[src/rtl/phy_rx_lane_deser_if.sv]
// Lane-side signal bundle for the per-lane RX deserializer.
// The master drives the serial bit; the slave (the deserializer) returns the aligned bytes.
interface phy_rx_lane_deser_if;
    logic       data_in;
    logic [7:0] data_out;
    logic       byte_strobe;
    logic       valid_out;
    logic       active_out;

    modport master (
        output data_in,
        input  data_out,
        input  byte_strobe,
        input  valid_out,
        input  active_out
    );

    modport slave (
        input  data_in,
        output data_out,
        output byte_strobe,
        output valid_out,
        output active_out
    );
endinterface

[src/rtl/phy_rx_lane_deser.sv]
// Per-lane RX deserializer: bit-slip search for COM, lock after LOCK_COUNT aligned COMs, byte output.
// Optional build macro RX_GAP_CHECK_EN drops lock after MAX_GAP consecutive non-COM bytes.
module phy_rx_lane_deser #(
    parameter logic [7:0] COM        = 8'hBC,
    parameter int         LOCK_COUNT = 4
`ifdef RX_GAP_CHECK_EN
    , parameter int       MAX_GAP    = 64
`endif
) (
    input  logic                 clk_32f,
    input  logic                 reset,
    phy_rx_lane_deser_if.slave   lane
);

    typedef enum logic [1:0] {
        SEARCH  = 2'd0,
        LOCKING = 2'd1,
        ALIGNED = 2'd2
    } state_t;

    localparam logic [3:0] LOCK_CNT_L = 4'(LOCK_COUNT);
`ifdef RX_GAP_CHECK_EN
    localparam logic [8:0] MAX_GAP_L  = 9'(MAX_GAP);
`endif

    state_t      state_r;
    logic [6:0]  sr_r;
    logic [2:0]  bit_cnt_r;
    logic [3:0]  com_cnt_r;
`ifdef RX_GAP_CHECK_EN
    logic [7:0]  gap_cnt_r;
    logic [8:0]  gap_cnt_next_s;
`endif
    logic [7:0]  data_out_r;
    logic        strobe_r;
    logic        valid_r;
    logic        active_r;

    logic [7:0]  nb_s;
    logic        boundary_s;
    logic        is_com_s;
    logic [4:0]  com_cnt_next_s;

    // Candidate byte includes the bit being sampled this cycle.
    assign nb_s           = {sr_r, lane.data_in};
    assign is_com_s       = (nb_s == COM);
    assign boundary_s     = (bit_cnt_r == 3'd7);
    assign com_cnt_next_s = {1'b0, com_cnt_r} + 5'd1;
`ifdef RX_GAP_CHECK_EN
    assign gap_cnt_next_s = {1'b0, gap_cnt_r} + 9'd1;
`endif

    assign lane.data_out    = data_out_r;
    assign lane.byte_strobe = strobe_r;
    assign lane.valid_out   = valid_r;
    assign lane.active_out  = active_r;

    // Alignment FSM, shift register, counters and registered byte outputs.
    always_ff @(posedge clk_32f) begin
        if (!reset) begin
            state_r    <= SEARCH;
            sr_r       <= 7'd0;
            bit_cnt_r  <= 3'd0;
            com_cnt_r  <= 4'd0;
`ifdef RX_GAP_CHECK_EN
            gap_cnt_r  <= 8'd0;
`endif
            data_out_r <= 8'h00;
            strobe_r   <= 1'b0;
            valid_r    <= 1'b0;
            active_r   <= 1'b0;
        end else begin
            sr_r     <= nb_s[6:0];
            strobe_r <= 1'b0;
            case (state_r)
                SEARCH: begin
                    if (is_com_s) begin
                        bit_cnt_r <= 3'd0;
                        com_cnt_r <= 4'd1;
                        if (LOCK_CNT_L == 4'd1) begin
                            state_r  <= ALIGNED;
                            active_r <= 1'b1;
                        end else begin
                            state_r  <= LOCKING;
                        end
                    end
                end
                LOCKING: begin
                    bit_cnt_r <= bit_cnt_r + 3'd1;
                    if (boundary_s) begin
                        if (is_com_s) begin
                            if (com_cnt_r != 4'hF) begin
                                com_cnt_r <= com_cnt_next_s[3:0];
                            end
                            if (com_cnt_next_s >= {1'b0, LOCK_CNT_L}) begin
                                state_r  <= ALIGNED;
                                active_r <= 1'b1;
                            end
                        end else begin
                            com_cnt_r <= 4'd0;
                            state_r   <= SEARCH;
                        end
                    end
                end
                ALIGNED: begin
                    bit_cnt_r <= bit_cnt_r + 3'd1;
                    if (boundary_s) begin
                        data_out_r <= nb_s;
                        strobe_r   <= 1'b1;
                        valid_r    <= !is_com_s;
`ifdef RX_GAP_CHECK_EN
                        // The byte that hits the gap limit is still emitted before lock drops.
                        if (is_com_s) begin
                            gap_cnt_r <= 8'd0;
                        end else if (gap_cnt_next_s >= MAX_GAP_L) begin
                            gap_cnt_r <= 8'd0;
                            com_cnt_r <= 4'd0;
                            state_r   <= SEARCH;
                            active_r  <= 1'b0;
                        end else begin
                            gap_cnt_r <= gap_cnt_next_s[7:0];
                        end
`endif
                    end
                end
                default: begin
                    state_r   <= SEARCH;
                    com_cnt_r <= 4'd0;
                    active_r  <= 1'b0;
                end
            endcase
        end
    end

endmodule
[src/flat_wrapper.sv]
// flat-port wrapper written by rule: the top's interface ports become plain ports
module phy_rx_lane_deser_flat 
#(
    parameter logic [7:0] COM        = 8'hBC,
    parameter int         LOCK_COUNT = 4

)
  (clk_32f, reset, lane_data_in, lane_data_out, lane_byte_strobe, lane_valid_out, lane_active_out);
  phy_rx_lane_deser_if lane_i ();
  input  logic clk_32f;
  input  logic reset;
  input wire logic [$bits(lane_i.data_in)-1:0] lane_data_in;
  output wire logic [$bits(lane_i.data_out)-1:0] lane_data_out;
  output wire logic [$bits(lane_i.byte_strobe)-1:0] lane_byte_strobe;
  output wire logic [$bits(lane_i.valid_out)-1:0] lane_valid_out;
  output wire logic [$bits(lane_i.active_out)-1:0] lane_active_out;
  assign lane_i.data_in = lane_data_in;
  assign lane_data_out = lane_i.data_out;
  assign lane_byte_strobe = lane_i.byte_strobe;
  assign lane_valid_out = lane_i.valid_out;
  assign lane_active_out = lane_i.active_out;
  phy_rx_lane_deser #(.COM(COM), .LOCK_COUNT(LOCK_COUNT)) u_core (.clk_32f(clk_32f), .reset(reset), .lane(lane_i));
endmodule
[config.mk]
export PLATFORM = ihp-sg13g2
export DESIGN_NAME = phy_rx_lane_deser_flat
export DESIGN_NICKNAME = d
export VERILOG_FILES = /design/src/rtl/phy_rx_lane_deser_if.sv /design/src/rtl/phy_rx_lane_deser.sv /design/src/flat_wrapper.sv
export SDC_FILE = /design/constraint.sdc
export NUM_CORES = 1
export LEC_CHECK = 0
export CORE_UTILIZATION = 50
export DETAILED_ROUTE_END_ITERATION = 8
export DONT_BUFFER_PORTS = 1
export HOLD_SLACK_MARGIN = 0.15
export MAX_ROUTING_LAYER = Metal4
export PLACE_DENSITY = 0.68
export SLEW_MARGIN = 40
export SYNTH_ARGS = -nofsm -noshare
export SYNTH_HDL_FRONTEND = slang
export SYNTH_SLANG_ARGS = --single-unit
[constraint.sdc]
create_clock -name clk_32f -period 1.9 [get_ports clk_32f]
set_input_delay 0 -clock clk_32f [delete_from_list [all_inputs] [get_ports clk_32f]]
set_output_delay 0 -clock clk_32f [all_outputs]
set_load 0.01 [all_outputs]
==> metrics.md <==
| Metric | Value |
|---|---|
| Status | `completed` |
| CTS sink cnt | `27` |
| Rel. slew slack | `0.843` |
| P_leak | `around 130 nW` |
| TritonRoute pass-1 iters | `4` |
| Routed Metal4 length | `168 um` |
| GRT Max-Usage Layer | `Metal2` |
| Synth top area cells | `dfrbpq_1, a21oi_1, nand2_1` |
| Post-synth top flop | `dfrbpq_1` |
| Switch share | `0.135` |
| RR Startpoint | `u_core.bit_cnt_r[0]$_SDFFE_PN0P_` |
| Root buf cell | `buf_2` |
| Post-DP HPWL | `2810 um` |
| Switch Pwr | `0.000129 W` |
| # nets final | `between 150 and 200` |
| Post-route DRC | `0` |
| Dpl cell area | `around 2600 um2` |
| Post-Synthesis Cell Area | `between 2000 and 2500 um2` |
| Post-route ant nets | `0` |
| Io pins | `14` |
| Clock transition at path regs | `approximately 0.07 ns` |
| Number of antenna diodes | `0` |
| Initial core utilization | `0.515` |
| Pwr dens | `351 nW/um2` |
| HP Class | `in2reg` |
| Max-fanout violation count | `0` |
| GPL Wtd Cong | `around 0.58` |
| Worst R2R End | `u_core.lane.valid_out$_SDFFE_PN0P_` |
| FF-to-FF path depth | `6` |
| First-pass GRT wire length | `~6600 um` |
| Top cells by count, synth | `dfrbpq_1, nand2_1, a21oi_1` |
| Required @ worst endpoint | `1.98 ns` |
| Multi-input logic area | `992 um2` |
| Cells after Synth | `146` |
| Crit end category | `register` |
| Cell taking the most area after synthesis | `dfrbpq_1` |
| Metal4 usage | `0` |
| Reg area | `~1300 um2` |
| Core Area | `4700 um2` |
| Final Hold Viols | `0` |
| Inserted Clock Buffers | `5` |
| WL Metal3 | `between 1500 and 2000 um` |
| Hold path endpoint | `u_core.sr_r[0]$_SDFF_PN0_` |
| Setup CP Type | `reg2reg` |
| Worst hold path depth | `2` |
| Max VDD drop | `between 1500 and 2000 uV` |
| Routed Metal2 length | `between 2000 and 2500 um` |
| Worst Path Arrival | `~1.5 ns` |
| Clk buf depth | `2` |
| Hold path startpoint | `reset` |
| GR Util Metal2 | `0.153` |
| Pin count of the biggest net entering global routing | `14` |
| Proportion of layout cells with a drive suffix above 1 | `0.0440` |
| Part of the cycle the worst path needs | `0.737` |
| Initial antenna violation count | `0` |
| Post-CTS Setup Bufs | `0` |
| Setup TNS Final | `0 ns` |
| WL/cell | `21.9 um` |
| Hold Worst Slack | `roughly 0.26 ns` |
| Netlist cell types | `27` |
| Area grow syn2layout | `11.9%` |
| Sequential power share | `0.802` |
| CTS tree | `built` |
| Die height | `between 100 and 150 um` |
| Clock latency at the later pin of the worst-skew pair | `~0.21 ns` |
| Row count | `18` |
| Clock power frac | `0.177` |
| GRT Util Overall | `0.0781` |
| Tap cells | `0` |
| Final setup fails | `0` |
| Yosys synthesis warning count | `1` |
| Max FO, Critical Path | `8` |
| Die ar. | `about 11,000 um2` |
| DR vias/cell | `between 5 and 6` |
| Synthesized area per cell | `between 15 and 20 um2` |
| Startpoint Class | `register` |
| # fillers | `260` |
| Cell area after layout | `approximately 2700 um2` |
| Most frequent cell after synthesis | `dfrbpq_1` |
| Post-synth top area share | `0.546` |
| Fin. max-slew vios | `0` |
| Vias in the first global route | `approximately 1,000` |
| R2R Setup Slk | `approximately 0.50 ns` |
| Internal Power | `about 0.00082 W` |
| Power share of the combinational group | `0.020` |
| Starting DRC count in detailed routing | `90` |
| #FFs+latches synth | `27` |
| F_max | `roughly 710 MHz` |
| Max_cap viols | `0` |
| Grt Metal3 use | `0.0802` |
| WL final | `around 4000 um` |
| Vias | `roughly 1,100` |
| H-tree levels | `2` |
| Seq/Total Area, Yosys | `0.546` |
| Die X | `roughly 100 um` |
| Post-layout min period | `1.40 ns` |
| Total gr overflow | `0` |
| IO buf count | `0` |
| Worst Clk Skew | `between 0.004 and 0.005 ns` |
| Worst Tran Pin Value | `slightly below 0.4 ns` |
| RSZ-0062 raised after global routing | `false` |
==> how the worst max path moves through the flow <==
stage / startpoint / endpoint / slack [ns] / depth (start not counted)
6_report: u_core.bit_cnt_r[0]$_SDFFE_PN0P_ / u_core.lane.valid_out$_SDFFE_PN0P_ / 0.50 / 6
4_1_cts: u_core.bit_cnt_r[0]$_SDFFE_PN0P_ / u_core.lane.valid_out$_SDFFE_PN0P_ / 0.49 / 6
5_1_grt: u_core.bit_cnt_r[0]$_SDFFE_PN0P_ / u_core.lane.data_out[6]$_SDFFE_PN0P_ / 0.36 / 6
2_1_floorplan: u_core.sr_r[4]$_SDFF_PN0_ / u_core.com_cnt_r[1]$_SDFFE_PN0P_ / 0.87 / 5
3_3_place_gp: u_core.bit_cnt_r[0]$_SDFFE_PN0P_ / u_core.lane.data_out[5]$_SDFFE_PN0P_ / 0.56 / 6
3_5_place_dp: u_core.bit_cnt_r[0]$_SDFFE_PN0P_ / u_core.lane.data_out[6]$_SDFFE_PN0P_ / 0.50 / 6
==> per-stage QoR <==
stage	setup slack, ns	total power, W	util	cells
5_1_grt	0.362	0.000983	0.576	182
2_1_floorplan	0.867	0.000792	-	172
4_1_cts	0.487	0.000956	0.573	180
3_3_place_gp	0.565	0.000792	0.552	171
6_report	0.499	0.000953	0.576	182
3_5_place_dp	0.501	0.000792	0.552	171
==> metal layers <==
layer / share of wire / vias up
Metal1: - / 564
Metal2: 0.56 / 478
Metal3: 0.40 / 35
Metal4: 0.042 / 0
Metal5: 0 / -
==> flip-flops by register name, indices dropped and copies added (netlist names) <==
name and count:
u_core.lane.data_out 8, u_core.com_cnt_r 4, u_core.lane.valid_out 1, u_core.lane.byte_strobe 1, u_core.lane.active_out 1, u_core.bit_cnt_r 3, u_core.sr_r 7, u_core.state_r 2
==> layout by cell type, fill, tap and decap left out <==
master,Yosys,final
nor2b_1,2,2
buf_2,4,5
a21oi_1,15,15
xor2_1,1,1
or4_1,1,1
nor4_1,1,1
buf_1,4,9
o21ai_1,9,9
nor4_2,1,1
and2_1,11,11
nor3_2,1,1
inv_1,5,6
dfrbpq_1,27,27
nor2_1,10,10
nand2b_1,9,9
and4_1,1,1
a21o_1,3,3
dlygate4sd3_1,0,3
nand3_1,6,6
mux2_1,2,2
nor3_1,4,4
inv_2,1,1
nand4_1,3,3
a221oi_1,3,3
nand2_1,17,17
a22oi_1,3,3
and3_1,1,1
tiehi,1,27
==> final cells by class <==
type                       count  area share
clock buffer                   5      0.0167
sequential                    27       0.488
multi-input combinational    104       0.366
timing repair buffer          12      0.0422
clock inverter                 1     0.00201
tie                           27      0.0723
inverter                       6      0.0127
==> power by group through the flow <==
| stage | logic (W) | clock network, W | registers (W) |
|---|---|---|---|
| after floorplan | 0.0000109 | 0 | 0.000781 |
| after global placement | 0.0000109 | 0 | 0.000781 |
| after detailed placement | 0.0000111 | 0 | 0.000781 |
| after CTS | 0.0000178 | 0.000175 | 0.000764 |
| after global routing | 0.0000223 | 0.000199 | 0.000761 |
| final | 0.0000194 | 0.000169 | 0.000764 |
==> worst max-delay path, stage by stage (launching register included) <==
cell      delay, ns
dfrbpq_1       0.27
nand3_1        0.28
nor3_2         0.24
buf_1          0.19
buf_1          0.16
nor2_1         0.05
nor3_1         0.09
==> kinds of logic (layout without fill, tap and decap cells) <==
logic type                after synthesis  after routing  synth area share
xor gates and xnor gates                1              1           0.00599
AOI/OAI and AO/OA                      33             33             0.137
muxes                                   2              2            0.0150
buffers and inverters                  14             24            0.0412
other                                   1             27           0.00300
DFF                                    27             27             0.546
and+or+nand+nor                        68             68             0.252
==> repair_timing <==
item	in CTS	in global routing
gates resized for setup	0	0
hold buffers	3	0
hold endpoints to repair	22	0
Note: power is estimated with default switching activity, not from simulation.
